File: config.mk
export PLATFORM = ihp-sg13g2
export DESIGN_NAME = rcc_dom_rst_seq
export DESIGN_NICKNAME = d
export VERILOG_FILES = /design/src/rtl/rcc_pkg.sv /design/src/rtl/rcc_sync_2ff.sv /design/src/rtl/rcc_dom_rst_seq.sv
export SDC_FILE = /design/constraint.sdc
export NUM_CORES = 1
export LEC_CHECK = 0
export BUFFER_PORTS_ARGS = -buffer_cell sg13g2_buf_2
export CORE_AREA = 18 18 81 84
export DETAILED_ROUTE_END_ITERATION = 16
export DIE_AREA = 0 0 99 102
export MAX_ROUTING_LAYER = Metal4
export PLACE_DENSITY = 0.61
export SLEW_MARGIN = 0
export SYNTH_ARGS = -nofsm -noshare
export SYNTH_HDL_FRONTEND = slang
export SYNTH_SLANG_ARGS = --single-unit
File: constraint.sdc
create_clock -name clk -period 1.05 [get_ports clk]
set_input_delay 0.0525 -clock clk [delete_from_list [all_inputs] [get_ports clk]]
set_output_delay 0.0525 -clock clk [all_outputs]
set_load 0.01 [all_outputs]
File: src/rtl/rcc_pkg.sv
// -----------------------------------------------------------------------------
// rcc_pkg
//
// Shared definitions for the RCC per-domain reset/clock sequencer:
//   - state encodings of the domain sequencer FSM (also exposed on the debug
//     state output, so the raw codes are kept as named localparams),
//   - reset-cause encodings reported on rst_src,
//   - a helper that sizes the shared HOLD/CLKWAIT/GATE down-counter.
// -----------------------------------------------------------------------------
package rcc_pkg;

    // Raw state codes; the enum below is built on top of these so that the
    // debug output and any external checker agree on the encoding.
    localparam logic [2:0] RCC_ST_OFF     = 3'd0;
    localparam logic [2:0] RCC_ST_HOLD    = 3'd1;
    localparam logic [2:0] RCC_ST_CLKWAIT = 3'd2;
    localparam logic [2:0] RCC_ST_RUN     = 3'd3;
    localparam logic [2:0] RCC_ST_GATE    = 3'd4;

    typedef enum logic [2:0] {
        ST_OFF     = RCC_ST_OFF,
        ST_HOLD    = RCC_ST_HOLD,
        ST_CLKWAIT = RCC_ST_CLKWAIT,
        ST_RUN     = RCC_ST_RUN,
        ST_GATE    = RCC_ST_GATE
    } rcc_state_e;

    // Last reset cause reported on rst_src.
    localparam logic [1:0] RCC_SRC_NONE = 2'b00;
    localparam logic [1:0] RCC_SRC_POR  = 2'b01;
    localparam logic [1:0] RCC_SRC_SW   = 2'b10;
    localparam logic [1:0] RCC_SRC_HW   = 2'b11;

    // Width of the shared down-counter: enough bits to hold the largest
    // (duration - 1) load value, never less than one bit.
    function automatic int rcc_cnt_width(input int a, input int b, input int c);
        int m;
        int w;
        m = a;
        if (b > m) m = b;
        if (c > m) m = c;
        w = $clog2(m);
        if (w < 1) w = 1;
        return w;
    endfunction

endpackage

File: src/rtl/rcc_sync_2ff.sv
// -----------------------------------------------------------------------------
// rcc_sync_2ff
//
// Two-flop synchronizer for a single asynchronous level. Both flops clear to 0
// on reset, so a synchronized "ready" style input always starts deasserted.
//
// Ports:
//   clk    in   destination clock
//   rst_n  in   asynchronous active-low reset (flops clear to 0)
//   d_i    in   asynchronous input level
//   q_o    out  synchronized level, two clk edges of latency
// -----------------------------------------------------------------------------
module rcc_sync_2ff (
    input  logic clk,
    input  logic rst_n,
    input  logic d_i,
    output logic q_o
);

    logic meta_q;
    logic sync_q;

    always_ff @(posedge clk or negedge rst_n) begin
        if (!rst_n) begin
            meta_q <= 1'b0;
            sync_q <= 1'b0;
        end else begin
            meta_q <= d_i;
            sync_q <= meta_q;
        end
    end

    assign q_o = sync_q;

endmodule

File: src/rtl/rcc_dom_rst_seq.sv
// -----------------------------------------------------------------------------
// rcc_dom_rst_seq
//
// Per-power-domain reset/clock sequencer. After power-good (or a reset
// request) the domain is held in reset for RST_DURATION cycles, reset is then
// released, and the domain clock is enabled CLK_ON_AFTER_RST_RELEASE cycles
// later. A warm reset from RUN first gates the clock for GATE_CYCLES cycles
// and only then asserts reset. The cause of the last reset is latched.
//
// Handshake/timing contract: all request inputs are synchronous levels or
// pulses sampled on the rising clk edge; every output is a flop, so outputs
// change only on clk edges (or immediately on rst_n assertion) and there is no
// combinational path from any input to any output.
//
// Ports:
//   clk           in   RCC clock
//   rst_n         in   asynchronous active-low reset (release is pre-synchronized)
//   pwr_rdy       in   domain power-good, asynchronous (synchronized inside)
//   sw_rst_req    in   software reset request, level
//   hw_rst_req    in   hardware reset request, single-cycle pulse
//   rst_flag_clr  in   clears rst_src to "none", pulse
//   dom_rst_n     out  domain reset, active low
//   dom_clk_en    out  domain clock-gate enable
//   dom_ready     out  high only while the domain is in RUN
//   rst_src       out  last reset cause (00 none, 01 POR, 10 SW, 11 HW)
//   dbg_state_o   out  current FSM state code (rcc_pkg RCC_ST_*)
// -----------------------------------------------------------------------------
module rcc_dom_rst_seq
    import rcc_pkg::*;
#(
    parameter int RST_DURATION             = 10,
    parameter int CLK_ON_AFTER_RST_RELEASE = 8,
    parameter int GATE_CYCLES              = 2
) (
    input  logic       clk,
    input  logic       rst_n,
    input  logic       pwr_rdy,
    input  logic       sw_rst_req,
    input  logic       hw_rst_req,
    input  logic       rst_flag_clr,
    output logic       dom_rst_n,
    output logic       dom_clk_en,
    output logic       dom_ready,
    output logic [1:0] rst_src,
    output logic [2:0] dbg_state_o
);

    localparam int CNT_W = rcc_cnt_width(RST_DURATION, CLK_ON_AFTER_RST_RELEASE,
                                         GATE_CYCLES);

    // Counter loads are (duration - 1): the state is left on the edge that
    // samples a count of 0, so each state lasts exactly 'duration' cycles.
    localparam logic [CNT_W-1:0] HOLD_LOAD = CNT_W'(RST_DURATION - 1);
    localparam logic [CNT_W-1:0] CLKW_LOAD = CNT_W'(CLK_ON_AFTER_RST_RELEASE - 1);
    localparam logic [CNT_W-1:0] GATE_LOAD = CNT_W'(GATE_CYCLES - 1);

    logic             pwr_rdy_s;

    rcc_state_e       state_q,      state_d;
    logic [CNT_W-1:0] cnt_q,        cnt_d;
    logic [CNT_W-1:0] cnt_dec;
    logic [1:0]       rst_src_q,    rst_src_d;
    logic             dom_rst_n_q,  dom_rst_n_d;
    logic             dom_clk_en_q, dom_clk_en_d;
    logic             dom_ready_q,  dom_ready_d;

    // -------------------------------------------------------------------------
    // Power-good synchronizer
    // -------------------------------------------------------------------------
    rcc_sync_2ff u_pwr_sync (
        .clk   (clk),
        .rst_n (rst_n),
        .d_i   (pwr_rdy),
        .q_o   (pwr_rdy_s)
    );

    // Saturating decrement: the shared counter parks at 0 instead of wrapping,
    // which is what lets HOLD sit at count 0 while sw_rst_req is held.
    assign cnt_dec = (cnt_q == '0) ? '0 : (cnt_q - CNT_W'(1));

    // -------------------------------------------------------------------------
    // Next-state, counter and reset-cause logic
    // -------------------------------------------------------------------------
    always_comb begin
        state_d   = state_q;
        cnt_d     = cnt_q;
        rst_src_d = rst_src_q;

        // The clear is applied first so that any cause update below in the
        // same cycle overrides it.
        if (rst_flag_clr) begin
            rst_src_d = RCC_SRC_NONE;
        end

        if (!pwr_rdy_s) begin
            // Power loss wins over everything. Only an actual entry into OFF
            // records a POR cause; idling in OFF leaves rst_src alone.
            state_d = ST_OFF;
            cnt_d   = '0;
            if (state_q != ST_OFF) begin
                rst_src_d = RCC_SRC_POR;
            end
        end else if (hw_rst_req && ((state_q == ST_HOLD) || (state_q == ST_CLKWAIT))) begin
            // Hardware restart while reset is still being sequenced: start
            // the reset hold over from its full length.
            state_d   = ST_HOLD;
            cnt_d     = HOLD_LOAD;
            rst_src_d = RCC_SRC_HW;
        end else begin
            unique case (state_q)
                ST_OFF: begin
                    state_d = ST_HOLD;
                    cnt_d   = HOLD_LOAD;
                end

                ST_HOLD: begin
                    if (cnt_q == '0) begin
                        // A held software request keeps the domain in reset.
                        if (!sw_rst_req) begin
                            state_d = ST_CLKWAIT;
                            cnt_d   = CLKW_LOAD;
                        end
                    end else begin
                        cnt_d = cnt_dec;
                    end
                end

                ST_CLKWAIT: begin
                    if (cnt_q == '0) begin
                        state_d = ST_RUN;
                    end else begin
                        cnt_d = cnt_dec;
                    end
                end

                ST_RUN: begin
                    if (hw_rst_req || sw_rst_req) begin
                        state_d   = ST_GATE;
                        cnt_d     = GATE_LOAD;
                        rst_src_d = hw_rst_req ? RCC_SRC_HW : RCC_SRC_SW;
                    end
                end

                ST_GATE: begin
                    // hw_rst_req is deliberately not looked at here: a reset
                    // is already on its way.
                    if (cnt_q == '0) begin
                        state_d = ST_HOLD;
                        cnt_d   = HOLD_LOAD;
                    end else begin
                        cnt_d = cnt_dec;
                    end
                end

                default: begin
                    state_d = ST_OFF;
                    cnt_d   = '0;
                end
            endcase
        end
    end

    // -------------------------------------------------------------------------
    // Output decode from the next state, so the registered outputs change on
    // the same edge as the state they belong to.
    // -------------------------------------------------------------------------
    always_comb begin
        dom_rst_n_d  = 1'b0;
        dom_clk_en_d = 1'b0;
        dom_ready_d  = 1'b0;
        unique case (state_d)
            ST_CLKWAIT: begin
                dom_rst_n_d = 1'b1;
            end
            ST_RUN: begin
                dom_rst_n_d  = 1'b1;
                dom_clk_en_d = 1'b1;
                dom_ready_d  = 1'b1;
            end
            ST_GATE: begin
                dom_rst_n_d = 1'b1;
            end
            default: begin
                dom_rst_n_d  = 1'b0;
                dom_clk_en_d = 1'b0;
                dom_ready_d  = 1'b0;
            end
        endcase
    end

    // -------------------------------------------------------------------------
    // State and output registers. Reset leaves the domain off with a POR cause.
    // -------------------------------------------------------------------------
    always_ff @(posedge clk or negedge rst_n) begin
        if (!rst_n) begin
            state_q      <= ST_OFF;
            cnt_q        <= '0;
            rst_src_q    <= RCC_SRC_POR;
            dom_rst_n_q  <= 1'b0;
            dom_clk_en_q <= 1'b0;
            dom_ready_q  <= 1'b0;
        end else begin
            state_q      <= state_d;
            cnt_q        <= cnt_d;
            rst_src_q    <= rst_src_d;
            dom_rst_n_q  <= dom_rst_n_d;
            dom_clk_en_q <= dom_clk_en_d;
            dom_ready_q  <= dom_ready_d;
        end
    end

    assign dom_rst_n   = dom_rst_n_q;
    assign dom_clk_en  = dom_clk_en_q;
    assign dom_ready   = dom_ready_q;
    assign rst_src     = rst_src_q;
    assign dbg_state_o = state_q;

    // -------------------------------------------------------------------------
    // Structural invariants of the sequencer
    // -------------------------------------------------------------------------
    // The clock is only ever enabled while the domain is out of reset.
    a_clk_en_needs_rst_rel: assert property (
        @(posedge clk) disable iff (!rst_n)
        dom_clk_en_q |-> dom_rst_n_q
    );

    // The clock enable never rises together with reset release.
    a_clk_en_after_rst_rel: assert property (
        @(posedge clk) disable iff (!rst_n)
        $rose(dom_clk_en_q) |-> $past(dom_rst_n_q)
    );

    // dom_ready mirrors RUN exactly.
    a_ready_is_run: assert property (
        @(posedge clk) disable iff (!rst_n)
        dom_ready_q == (state_q == ST_RUN)
    );

    // The shared counter is idle (0) whenever no timed state is active.
    a_cnt_idle: assert property (
        @(posedge clk) disable iff (!rst_n)
        ((state_q == ST_OFF) || (state_q == ST_RUN)) |-> (cnt_q == '0)
    );

endmodule

== Word level (Yosys, flattened, before mapping) ==
Cells that the tools add are included.

* Bits in registers: 13
* Input port bits: 6
* Output and inout bits: 8
* Logic and storage cells: 51

* Add/sub/neg operators: 1
* Eq/ne operators: 10
* Mux-type cells: 25
* Reductions and logical operators: 8

{| class="wikitable"
|+ Operator list
! operator !! count
|-
| $mux W4 || 7
|-
| $mux W3 || 7
|-
| $pmux W4 S5 || 1
|-
| $pmux W3 S5 || 1
|-
| $eq A3 B2 Y1 const B || 4
|-
| $mux W2 || 6
|-
| $ne A4 B4 Y1 const B || 2
|-
| $eq A3 B3 Y1 const B || 2
|-
| $ne A5 B5 Y1 const B || 1
|-
| $logic_not A4 Y1 || 1
|-
| $sub A4 B1 Y4 const B || 1
|-
| $eq A3 B1 Y1 const B || 1
|-
| $logic_not A3 Y1 || 1
|-
| $mux W1 || 3
|-
| $reduce_and A3 Y1 || 1
|-
| $reduce_bool A3 Y1 || 1
|-
| $reduce_or A3 Y1 || 1
|-
| $logic_or A1 B1 Y1 || 2
|-
| $logic_and A1 B1 Y1 || 1
|}

== Longest topological paths before layout ==
Gate-level depths: netlist of the first run.

* Depth after elaboration: 8
* Gate-level depth with buffers: 7
* Mapped depth without buffers: 6

== Modules after synthesis ==
A second synthesis of the first run with hierarchy kept.

* Cell total of the unflattened synthesis: 94
* Area total of the unflattened synthesis: 1435.0 um2

{| class="wikitable"
|+ Modules (own cells, without submodules)
! module !! instances !! cells each !! area an instance (um2) !! seq. area each (um2)
|-
| rcc_dom_rst_seq || 1 || 92 || 1337.1 || 538.9
|-
| rcc_sync_2ff || 1 || 2 || 98.0 || 98.0
|}

== Least setup slack after synthesis of the first run ==
No wires, ideal clock.

* Kind: reg2reg
* Start: register cnt_q[0]
* End: register cnt_q[0]
* Setup time: 0.122 ns
* Arrival time: 1.009 ns
* Data required time: 0.928 ns
* Path slack: -0.081 ns
* Cell stages (with the launch flop): 6
* Path buffers: 0
* Period minus slack after synthesis: 1.131 ns
* Cell sequence: dfrbpq_1 > or4_1 > nor4_1 > nor4_2 > a21oi_2 > mux2_1

* Longest elaborated chain between the ends: 5
* Elaborated cells on any way between the ends: 11
* Those cells by class: 1 x add/sub; 2 x eq/ne; 6 x mux; 2 x reduce/logical

{| class="wikitable"
|+ Ends and longest elaborated chain
! item !! line !! text
|-
| start, declared || rcc_dom_rst_seq.sv:60 || <nowiki>logic [CNT_W-1:0] cnt_q, cnt_d;</nowiki>
|-
| start signal, assigned || rcc_dom_rst_seq.sv:204 || <nowiki>cnt_q <= cnt_d;</nowiki>
|-
| $sub A4 B1 Y4 / $logic_not A4 Y1 (equally long branches) || rcc_dom_rst_seq.sv:79, rcc_dom_rst_seq.sv:117, rcc_dom_rst_seq.sv:129 ||
|-
| $mux W4, on equally long branches || rcc_dom_rst_seq.sv:147, rcc_dom_rst_seq.sv:117, rcc_dom_rst_seq.sv:129 ||
|-
| $pmux W4 S5 || rcc_dom_rst_seq.sv:110 || <nowiki>unique case (state_q)</nowiki>
|-
| $mux W4 || rcc_dom_rst_seq.sv:103 || <nowiki>end else if (hw_rst_req && ((state_q == ST_HOLD) || (state_q == ST_CLKWAIT))) begin</nowiki>
|-
| $mux W4 || rcc_dom_rst_seq.sv:95 || <nowiki>if (!pwr_rdy_s) begin</nowiki>
|}

Parallel ways exist; a longest one is shown, timed or not. The select of a mux whose other input is x is not followed.
A chain may end at the register's enable or synchronous reset.

== Final worst setup path of the first run ==
* Start: register cnt_q[2]
* End: register cnt_q[0]

* Longest elaborated chain between the ends: 5
* Elaborated cells on any way between the ends: 9
* Those cells by class: 2 x eq/ne; 5 x mux; 2 x reduce/logical

{| class="wikitable"
|+ Ends and longest elaborated chain
! item !! line
|-
| $logic_not A4 Y1 (*) || --
|-
| $mux W4, on equally long branches || rcc_dom_rst_seq.sv:147, rcc_dom_rst_seq.sv:117
|-
| $pmux W4 S5 || rcc_dom_rst_seq.sv:110
|-
| $mux W4 || rcc_dom_rst_seq.sv:103
|-
| $mux W4 || rcc_dom_rst_seq.sv:95
|}

Every way passes the cells marked *; elsewhere a longest branch is shown, timed or not.

==> reports/summary.txt, run 1 <==
Maximum Capacitance Violations -> 0
Initial Util -> 33.6%
Overall fraction of global-route tracks in use -> 5.41%
Switching part of the total -> 19.3%
Share of the cycle needed by the critical path after routing -> 112%
Total via count in the routed design -> 745
Rows -> 17
Pins over their fanout limit -> 0
Measured slew at the worst slew-check pin -> 0.208 ns
Outcome -> finished with violations
Die ar. -> 10100 um2
Area of the placeable core -> 4010 um2
Unrepaired setup endpoints after global routing -> yes
Fraction of final layout cells sized beyond drive strength 1 -> 24.4%
Well tap count -> 0
Inserted Clock Buffers -> 3
Post-synth net total -> 92
Max Root-Sink Buffers -> 2
Library cells used by synthesis -> 24
Violations in the final reports -> setup timing
Area Overhead vs Synth -> 27.6%
Power density over the cells -> 606 nW/um2
Count of antenna-violating nets left after detailed routing -> 0
Clock net sink count -> 13
Net switching component of the power -> 0.201 mW
Largest net degree at the start of global routing -> 9
Count of routing violations after the opening detailed-route iteration -> 106
Final count of hold timing violations -> 0
Clock Skews -> 0.00382 ns
Number of instances in the synthesized netlist -> 86
Tmin final -> 1.18 ns
Routed len/inst -> 21.3 um
Die W -> 99 um
Uppermost layer routed -> Metal4
Num ports -> 14
Final routed DRC violation total -> 0
Mapped cell area -> 1350 um2
Critical path class -> register to register
Synthesized flop and latch total -> 13
CTS tree -> built
Cell internal power dissipation -> 0.841 mW
Finish-stage setup viols -> 7
Number of max-slew violations in the final report -> 0
Post-Place Worst Slack -> -0.0740 ns
Dominant cell type by area after synthesis -> dfrbpq_1
Largest cells by area after synthesis -> dfrbpq_1 47%, o21ai_1 8.1%, nand2b_1 4.0%
Relative contribution of sequential cells to total power -> 69.2%
Vert. Die Dim -> 102 um
Biggest fanout along the worst timing path -> 4
Via count normalized by instance count -> 5.87
Data arrival time of the critical path -> 1.23 ns
Gate power share -> 15.8%
Type of the worst min-delay path -> input pin to asynchronous set/reset pin
Port Buffer Count -> 13
Vias in the first global route -> 785
1st-pass router iterations -> 4
Register clock-pin slew on the reported worst setup and hold paths -> 0.07 ns
Overall overflow remaining after global route -> 0
Leakage power figure -> 151 nW
H-tree levels -> 1
CTS Root Cell -> buf_2
Initial antenna violation count -> 0
Yosys top cell area share -> 47.3%
Final worst slack -> -0.125 ns
Remaining max-slew budget at the tightest pin -> 91.7%
Total routed wirelength -> 2710 um
Category of the worst setup path capture point -> register
Synthesized area divided by synthesized cell count -> 15.7 um2
Placed wire-length estimate after detailed placement -> 2130 um
Total of warnings raised by yosys -> 1
First-pass GRT wire length -> 4480 um
Fin nets -> 134
Clock group share of total power -> 15.0%
Post-route total power -> 1.04 mW
Final estimated routing congestion in global placement -> 0.575
Metal4 WL post-DR -> 102 um
Post-synthesis sequential area ratio -> 47.3%
Wire length on Metal2 -> 1480 um
Fmax achieved -> 0.851 GHz
Clock insertion delay at the later pin of the skew report -> 0.17 ns
Detailed-routed wire length on Metal3 -> 1120 um
Antenna diode instance count -> 0
Required arrival time at the worst endpoint -> 1.10 ns
VDD IR max -> 4.40 mV
Nature of the critical path startpoint -> register
-- state kept, by name (all words and copies together) (netlist names) --
register	count
u_pwr_sync.meta_q	1
dbg_state_o	3
u_pwr_sync.q_o	1
dom_rst_n	1
dom_ready	1
cnt_q	4
rst_src	2
-- kinds of logic (layout without fill, tap and decap cells) --
family	count (synthesis)	count (layout)	share of synthesized area, %
compound gates	23	23	17.1
flops	13	13	47.3
mux	1	1	1.35
simple gates	40	40	29.2
xor+xnor	1	1	1.08
buf+inv	8	49	3.91
-- per-layer routing --
layer | vias to the layer above | global-route usage (%)
Metal1 | 395 | -
Metal2 | 325 | 9.97
Metal3 | 25 | 6.09
Metal4 | 0 | 0
Metal5 | - | -
-- layout by cell type (no fill, tap or decap), types with 2 or more instances in the layout --
cell type and count:
nor3_1 2, buf_1 25, inv_1 5, buf_2 18
a21oi_2 3, nor4_1 2, nor2_1 6, a22oi_1 2
or4_1 2, a21o_1 2, dfrbpq_2 5, nand3_1 3
nand2_1 3, o21ai_1 12, a21oi_1 4, dfrbpq_1 8
and2_1 4, nor4_2 3, nand2b_1 6, or2_1 4
-- area by class of cell --
type	instances	area [um2]
fill	251	2290
multi-input combinational	65	684
sequential	13	646
timing repair buffer	41	334
clock buffer	3	27.2
inverter	4	21.8
clock inverter	1	5.44
-- critical path, cell delays in order (launching register included) --
cell,delay [ns]
dfrbpq_2,0.21
or4_1,0.25
or4_1,0.21
a21oi_2,0.12
a21oi_2,0.12
mux2_1,0.16
-- stage by stage --
step	hold slack (ns)	TNS, ns	area, um2	util [%]	instances
6_report	0.0971	-0.546	1720	42.9	127
4_1_cts	0.0954	-0.447	1690	42.1	126
3_5_place_dp	0.147	-0.245	1640	40.9	121
5_1_grt	0.0838	-0.983	1720	42.9	127
2_1_floorplan	0.0847	-0.0900	1360	-	86
3_3_place_gp	0.145	-0.137	1640	40.9	121
-- Yosys cell counts --
library cell   n
nand2_1        4
nor4_2         2
buf_2          1
xnor2_1        1
o21ai_1       12
nand3_1        3
nand2b_1       6
a21oi_2        2
mux2_1         1
a21o_1         2
nor3_1         3
nor2b_1        1
dfrbpq_1      13
nor2_1         6
inv_1          4
and2_1         4
nand3b_1       1
or4_1          2
or3_1          1
nor4_1         3
buf_1          3
a21oi_1        5
or2_1          4
a22oi_1        2
-- power by group through the flow --
| stage | clock (mW) | sequential, mW | combinational (mW) |
|---|---|---|---|
| finish | 0.157 | 0.721 | 0.164 |
| global route | 0.183 | 0.721 | 0.184 |
| CTS | 0.162 | 0.718 | 0.162 |
| detailed placement | 0 | 0.731 | 0.158 |
| global placement | 0 | 0.730 | 0.157 |
| floorplan | 0 | 0.730 | 0.0864 |
-- worst paths after layout --
path	from	to	slack, ns	cells past startpoint
min	rst_n	cnt_q[2]	0.1	1
min in group clk	rst_flag_clr	rst_src[0]	0.15	4
min reg2reg	u_pwr_sync.meta_q	u_pwr_sync.q_o	0.20	0
max reg2reg	cnt_q[2]	cnt_q[0]	-0.13	5
max	cnt_q[2]	cnt_q[0]	-0.13	5
max in group asynchronous	rst_n	cnt_q[0]	0.75	2
-- repair_timing --
item	in CTS	in global routing
hold endpoints to repair	1	0
resized for setup	1	6
setup buffers	1	3
hold buffers	1	0
setup endpoints to repair	8	11
pin swaps	2	6
(Power assumes the default switching activity.)
==> run 2: changes to the inputs <==
--- a/config.mk
+++ b/config.mk
@@ -5,12 +5,13 @@
 export SDC_FILE = /design/constraint.sdc
 export NUM_CORES = 1
 export LEC_CHECK = 0
+export ABC_AREA = 1
 export BUFFER_PORTS_ARGS = -buffer_cell sg13g2_buf_2
 export CORE_AREA = 18 18 81 84
 export DETAILED_ROUTE_END_ITERATION = 16
 export DIE_AREA = 0 0 99 102
 export MAX_ROUTING_LAYER = Metal4
-export PLACE_DENSITY = 0.61
+export PLACE_DENSITY = 0.63
 export SLEW_MARGIN = 0
 export SYNTH_ARGS = -nofsm -noshare
 export SYNTH_HDL_FRONTEND = slang
==> reports/summary.txt, run 2 <==
Synthesized flop and latch total -> 13 (unchanged)
Die W -> 99 um (unchanged)
Placed wire-length estimate after detailed placement -> 2110 um (-0.62%)
Via count normalized by instance count -> 5.22 (-11%)
Critical path class -> register to register
Largest cells by area after synthesis -> dfrbpq_1 45%, nand2_1 14%, nand3_1 6.4%
Antenna diode instance count -> 0 (unchanged)
Post-Place Worst Slack -> -0.0141 ns (+0.0599 ns)
Measured slew at the worst slew-check pin -> 0.151 ns (-0.0564 ns)
Routed len/inst -> 19.3 um (-9.5%)
Overall overflow remaining after global route -> 0 (unchanged)
Max Root-Sink Buffers -> 2 (unchanged)
Vert. Die Dim -> 102 um (unchanged)
Violations in the final reports -> setup timing
Most used flip-flop cell after synthesis -> dfrbpq_1
Post-synth net total -> 113 (+23%)
Largest net degree at the start of global routing -> 9 (unchanged)
Final count of hold timing violations -> 0 (unchanged)
Finish-stage setup viols -> 3 (-4)
Type of the worst min-delay path -> input pin to register
Initial Util -> 35.5% (+1.9 points)
Initial antenna violation count -> 0 (unchanged)
Rows -> 17 (unchanged)
Final worst slack -> -0.0129 ns (+0.112 ns)
Gate power share -> 26.5% (+11 points)
Tmin final -> 1.06 ns (-0.112 ns)
Unrepaired setup endpoints after global routing -> yes
Mapped cell area -> 1420 um2 (+5.8%)
H-tree levels -> 1 (unchanged)
Port Buffer Count -> 13 (unchanged)
VDD IR max -> 5.04 mV (+15%)
Number of cells after detailed placement -> 126 (+4.1%)
Final std cells w/o fill -> 147 (+16%)
Vias in the first global route -> 798 (+1.7%)
Total routed wirelength -> 2840 um (+4.8%)
Biggest fanout along the worst timing path -> 5 (+1)
1st-pass router iterations -> 4 (unchanged)
Library cells used by synthesis -> 20 (-17%)
Final standard cell utilization of the core -> 45.6% (+2.7 points)
Clock Skews -> 0.00306 ns (-0.000757 ns)
Fin nets -> 154 (+15%)
Total via count in the routed design -> 768 (+3.1%)
Num ports -> 14 (unchanged)
Leading cell type in the layout, fill and taps excluded -> buf_1
Dominant cell type by area after synthesis -> dfrbpq_1
Share of the cycle needed by the critical path after routing -> 101% (-11 points)
Number of max-slew violations in the final report -> 0 (unchanged)
Final routed DRC violation total -> 0 (unchanged)
Final estimated routing congestion in global placement -> 0.589 (+2.5%)
CP max stage cell -> dfrbpq_2
Maximum Capacitance Violations -> 0 (unchanged)
Cell with the most instances after synthesis -> nand2_1
Area of the placeable core -> 4010 um2 (unchanged)
Nature of the critical path startpoint -> register
Commonest cells after routing, fill and taps aside -> 21 x buf_1, 19 x nand2_2, 18 x buf_2, 17 x nand2_1
Fmax achieved -> 0.941 GHz (+11%)
Pins over their fanout limit -> 0 (unchanged)
Die ar. -> 10100 um2 (unchanged)
Area taken by flip-flops and latches -> 644 um2 (-0.28%)
Post-synthesis sequential area ratio -> 44.7% (-2.6 points)
Post-route total power -> 1.24 mW (+19%)
Yosys top cell area share -> 44.7% (-2.6 points)
Data arrival time of the critical path -> 1.12 ns (-0.11 ns)
Clock insertion delay at the later pin of the skew report -> 0.17 ns (about the same)
Ordered cell list for the critical path -> inv_2, nand3_1, buf_2, inv_4, nand2_2, a21oi_2, nand2_2, nand2_2, nand2_1, nand2_1
Register bank with the most flops -> cnt_q
Most used cell along the critical path -> nand2_2
CTS Root Cell -> buf_2
Count of antenna-violating nets left after detailed routing -> 0 (unchanged)
Outcome -> finished with violations
Relative contribution of sequential cells to total power -> 60.7% (-8.5 points)
Number of instances in the synthesized netlist -> 107 (+24%)
Power density over the cells -> 681 nW/um2 (+12%)
Area Overhead vs Synth -> 28.3%
Fraction of final layout cells sized beyond drive strength 1 -> 39.5% (+15 points)
Number of flip-flops in the largest register -> 4 (unchanged)
Area of combinational cells with multiple inputs -> 757 um2 (+11%)
Synthesized area divided by synthesized cell count -> 13.3 um2 (-15%)
CTS tree -> built
Inserted Clock Buffers -> 3 (unchanged)
Net switching component of the power -> 0.314 mW (+56%)
Required arrival time at the worst endpoint -> 1.11 ns (about the same)
Post-synth top cells -> 28 x nand2_1, 13 x dfrbpq_1, 12 x inv_1
Switching part of the total -> 25.2% (+5.9 points)
Count of routing violations after the opening detailed-route iteration -> 48 (-55%)
Cell internal power dissipation -> 0.931 mW (+11%)
Total of fill cells in the finished design -> 262 (+4.4%)
Well tap count -> 0 (unchanged)
First-pass GRT wire length -> 4620 um (+3.2%)
Remaining max-slew budget at the tightest pin -> 94.0% (+2.2 points)
Total of warnings raised by yosys -> 1 (unchanged)
Clock net sink count -> 13 (unchanged)
Overall fraction of global-route tracks in use -> 5.73% (+0.32 points)
Category of the worst setup path capture point -> register
Delay contributed by the slowest stage of the critical path -> 0.23 ns (-0.02 ns)
Leakage power figure -> 143 nW (-5.3%)
Clock group share of total power -> 12.8% (-2.2 points)
Register clock-pin slew on the reported worst setup and hold paths -> 0.07 ns (about the same)
Setup TNS after final layout -> -0.0229 ns (+0.523 ns)
[run 2: path summary, 6_finish.rpt]
| path | start | endpoint | slack (ns) | depth (start not counted) |
|---|---|---|---|---|
| worst max-delay path | dbg_state_o[2] | cnt_q[0] | -0.01 | 10 |
| worst min-delay path | rst_flag_clr | rst_src[1] | 0.08 | 4 |
| worst max register to register | dbg_state_o[2] | cnt_q[0] | -0.01 | 10 |
| worst min register to register | u_pwr_sync.meta_q | u_pwr_sync.q_o | 0.20 | 0 |
| max in group asynchronous | rst_n | dom_ready | 0.76 | 2 |
| min in group asynchronous | rst_n | cnt_q[1] | 0.10 | 1 |
[run 2: power by group through the flow]
stage	logic, mW	registers, mW	clock network, mW
CTS	0.290	0.755	0.164
global route	0.371	0.757	0.191
global placement	0.262	0.765	0
detailed placement	0.264	0.766	0
floorplan	0.174	0.768	0
finish	0.330	0.755	0.159
[run 2: per-stage QoR]
| step | hold slack (ns) | area (um2) |
|---|---|---|
| 2_1_floorplan | 0.0847 | 1420 |
| 3_3_place_gp | 0.144 | 1590 |
| 3_5_place_dp | 0.144 | 1590 |
| 4_1_cts | 0.0830 | 1710 |
| 5_1_grt | 0.0854 | 1830 |
| 6_report | 0.0847 | 1830 |
[run 2: cell families (layout without fill, tap and decap cells)]
| group | Yosys count | count (layout) | share of synthesized area, % |
|---|---|---|---|
| simple gates | 67 | 67 | 40.4 |
| flops | 13 | 13 | 44.7 |
| buf+inv | 15 | 55 | 6.11 |
| compound gates | 10 | 10 | 6.75 |
| xor+xnor | 2 | 2 | 2.04 |
[run 2: routing by layer]
metal | wire length [um] | global-route usage [%]
Metal3 | 1060 | 6.17
Metal2 | 1720 | 10.9
Metal5 | 0 | -
Metal4 | 58 | 0
[run 2: worst max-delay path: cells and delay by family, from the launching register on]
family	cells	cell delay, ns
simple gates	6	0.42
flops	1	0.23
buf+inv	3	0.19
compound gates	1	0.09
[run 2: layout make-up]
cell class | instances | area share (%)
clock inverter | 1 | 0.298
timing repair buffer | 37 | 16.7
clock buffer | 3 | 1.49
sequential | 13 | 35.3
inverter | 14 | 4.87
multi-input combinational | 79 | 41.4
[run 2: timing repair]
| item | CTS | global route |
|---|---|---|
| pin swaps | 2 | 13 |
| resized for setup | 5 | 19 |
| gates cloned | 0 | 0 |
| endpoints found under the hold margin | 1 | 0 |
| setup buffers | 8 | 12 |
| hold buffers | 1 | 0 |
| endpoints found under the setup margin | 4 | 6 |
==> run 3: changes to the inputs <==
--- a/config.mk
+++ b/config.mk
@@ -10,6 +10,7 @@
 export CORE_AREA = 18 18 81 84
 export DETAILED_ROUTE_END_ITERATION = 16
 export DIE_AREA = 0 0 99 102
+export GPL_TIMING_DRIVEN = 0
 export MAX_ROUTING_LAYER = Metal4
 export PLACE_DENSITY = 0.63
 export SLEW_MARGIN = 0
==> reports/summary.txt, run 3 (synthesized netlist as in run 2, its figures left out) <==
Fmax achieved -> 0.899 GHz (-4.5%)
VDD IR max -> 3.57 mV (-29%)
Fin nets -> 154 (unchanged)
Biggest fanout along the worst timing path -> 5 (unchanged)
Overall overflow remaining after global route -> 0 (unchanged)
Total via count in the routed design -> 784 (+2.1%)
Critical path class -> register to register
Clock insertion delay at the later pin of the skew report -> 0.17 ns (about the same)
Required arrival time at the worst endpoint -> 1.11 ns (about the same)
Routed len/inst -> 19.3 um (about the same)
Initial Util -> 35.5% (unchanged)
Inserted Clock Buffers -> 3 (unchanged)
Post-route standard cell area excluding fillers -> 1810 um2 (-1.2%)
Final worst slack -> -0.0626 ns (-0.0497 ns)
Register clock-pin slew on the reported worst setup and hold paths -> 0.07 ns (about the same)
Largest net degree at the start of global routing -> 9 (unchanged)
Count of routing violations after the opening detailed-route iteration -> 87 (+81%)
Rows -> 17 (unchanged)
Vert. Die Dim -> 102 um (unchanged)
Antenna diode instance count -> 0 (unchanged)
Fraction of final layout cells sized beyond drive strength 1 -> 36.1% (-3.4 points)
Number of flip-flops in the largest register -> 4 (unchanged)
First-pass GRT wire length -> 4670 um (+1.1%)
Metal4 WL post-DR -> 141 um (+140%)
Wire length on Metal2 -> 1560 um (-9.2%)
Placement-stage cell area -> 1560 um2 (-1.9%)
Category of the worst setup path capture point -> register
Max Root-Sink Buffers -> 2 (unchanged)
Clock Skews -> 0.00199 ns (-0.00107 ns)
Violations in the final reports -> setup timing
Vias in the first global route -> 805 (+0.88%)
Leading cell type in the layout, fill and taps excluded -> nand2_1
Area of the placeable core -> 4010 um2 (unchanged)
Remaining max-slew budget at the tightest pin -> 90.4% (-3.6 points)
Number of max-slew violations in the final report -> 0 (unchanged)
Via count normalized by instance count -> 5.33 (+2.1%)
Unrepaired setup endpoints after global routing -> yes
Placed wire-length estimate after detailed placement -> 1970 um (-6.8%)
Die ar. -> 10100 um2 (unchanged)
Area Overhead vs Synth -> 26.8%
Final estimated routing congestion in global placement -> 0.587 (-0.39%)
Initial antenna violation count -> 0 (unchanged)
Well tap count -> 0 (unchanged)
Die W -> 99 um (unchanged)
Data arrival time of the critical path -> 1.17 ns (+0.05 ns)
Nature of the critical path startpoint -> register
Port Buffer Count -> 13 (unchanged)
Pins over their fanout limit -> 0 (unchanged)
Type of the worst min-delay path -> input pin to register
Share of the cycle needed by the critical path after routing -> 106% (+4.7 points)
Detailed-routed wire length on Metal3 -> 1130 um (+6.8%)
Num ports -> 14 (unchanged)
Count of antenna-violating nets left after detailed routing -> 0 (unchanged)
Power density over the cells -> 687 nW/um2 (+0.86%)
Final routed DRC violation total -> 0 (unchanged)
Post-Place Worst Slack -> -0.0596 ns (-0.0455 ns)
Measured slew at the worst slew-check pin -> 0.241 ns (+0.0894 ns)
Total routed wirelength -> 2840 um (about the same)
CTS Root Cell -> buf_2
Total of fill cells in the finished design -> 271 (+3.4%)
1st-pass router iterations -> 4 (unchanged)
Uppermost layer routed -> Metal4
Final count of hold timing violations -> 0 (unchanged)
Clock net sink count -> 13 (unchanged)
Outcome -> finished with violations
Finish-stage setup viols -> 4 (+1)
Register bank with the most flops -> cnt_q
Commonest cells after routing, fill and taps aside -> 24 x nand2_1, 20 x buf_2, 18 x buf_1, 12 x nand2_2, 11 x inv_1
Maximum Capacitance Violations -> 0 (unchanged)
H-tree levels -> 1 (unchanged)
Overall fraction of global-route tracks in use -> 5.85% (+0.12 points)
Tmin final -> 1.11 ns (+0.0497 ns)
CTS tree -> built
Leakage power figure -> 142 nW (-0.60%)
[run 3: changes by cell type in the layout (fill, tap and decap cells not counted), moves of 2 or more]
cell,change
buf_1,-3
buf_2,+2
nand2_1,+7
nand2_2,-7
[run 3: cell type report]
cell class | instances | area, um2 | area share (%)
Clock inverter | 1 | 5.44 | 0.302
Multi-Input combinational cell | 79 | 728 | 40.3
Buffer | 1 | 7.26 | 0.402
Inverter | 14 | 83.5 | 4.62
Sequential cell | 13 | 646 | 35.8
Timing Repair Buffer | 36 | 308 | 17.1
Clock buffer | 3 | 27.2 | 1.51
[run 3: power by group]
group	internal (mW)	switching [mW]
registers	0.733	0.0241
clock network	0.0603	0.0989
logic	0.139	0.185
[run 3: worst max-delay path: stages, from the launching register on]
cell and delay [ns]:
dfrbpq_2 0.23, buf_1 0.09, nor2_2 0.04, nand2_2 0.05
nand2_2 0.07, nand2_2 0.05, nand3_1 0.10, nor2_2 0.11
nor2_2 0.06, nor2b_2 0.10, nand2_1 0.07, nand2_1 0.04
[run 3: repair_timing]
| item | 4_1_cts | 5_1_grt |
|---|---|---|
| gates resized for setup | 7 | 9 |
| pin swaps | 6 | 9 |
| setup endpoints to repair | 4 | 5 |
| hold buffers | 1 | 0 |
| cloned | 0 | 0 |
| hold endpoints to repair | 1 | 0 |
| setup buffers | 12 | 8 |
[run 3: worst paths after layout]
| check | slack (ns) | start | to | cells after the start |
|---|---|---|---|---|
| worst max-delay path | -0.06 | dbg_state_o[2] | cnt_q[0] | 11 |
| worst min-delay path | 0.09 | rst_flag_clr | rst_src[1] | 4 |
| worst max register to register | -0.06 | dbg_state_o[2] | cnt_q[0] | 11 |
| worst min register to register | 0.20 | u_pwr_sync.meta_q | u_pwr_sync.q_o | 0 |
| max in group asynchronous | 0.72 | rst_n | cnt_q[2] | 2 |
| min in group asynchronous | 0.23 | rst_n | dbg_state_o[2] | 2 |
[run 3: stage by stage]
step	total power [mW]	setup TNS [ns]	util [%]	hold WS [ns]	std cells
finish	1.24	-0.238	45.0	0.0869	147
global route	1.32	-0.549	45.0	0.0903	147
CTS	1.22	0	42.9	0.0798	139
detailed placement	1.02	-0.200	38.8	0.144	122
global placement	1.01	-0.161	38.5	0.144	120
floorplan	0.942	0	-	0.0847	107
[run 3: layer usage]
metal / global-route usage [%] / vias up
Metal4: 0 / 0
Metal3: 6.76 / 26
Metal2: 10.5 / 333
Metal5: - / -
Metal1: - / 425
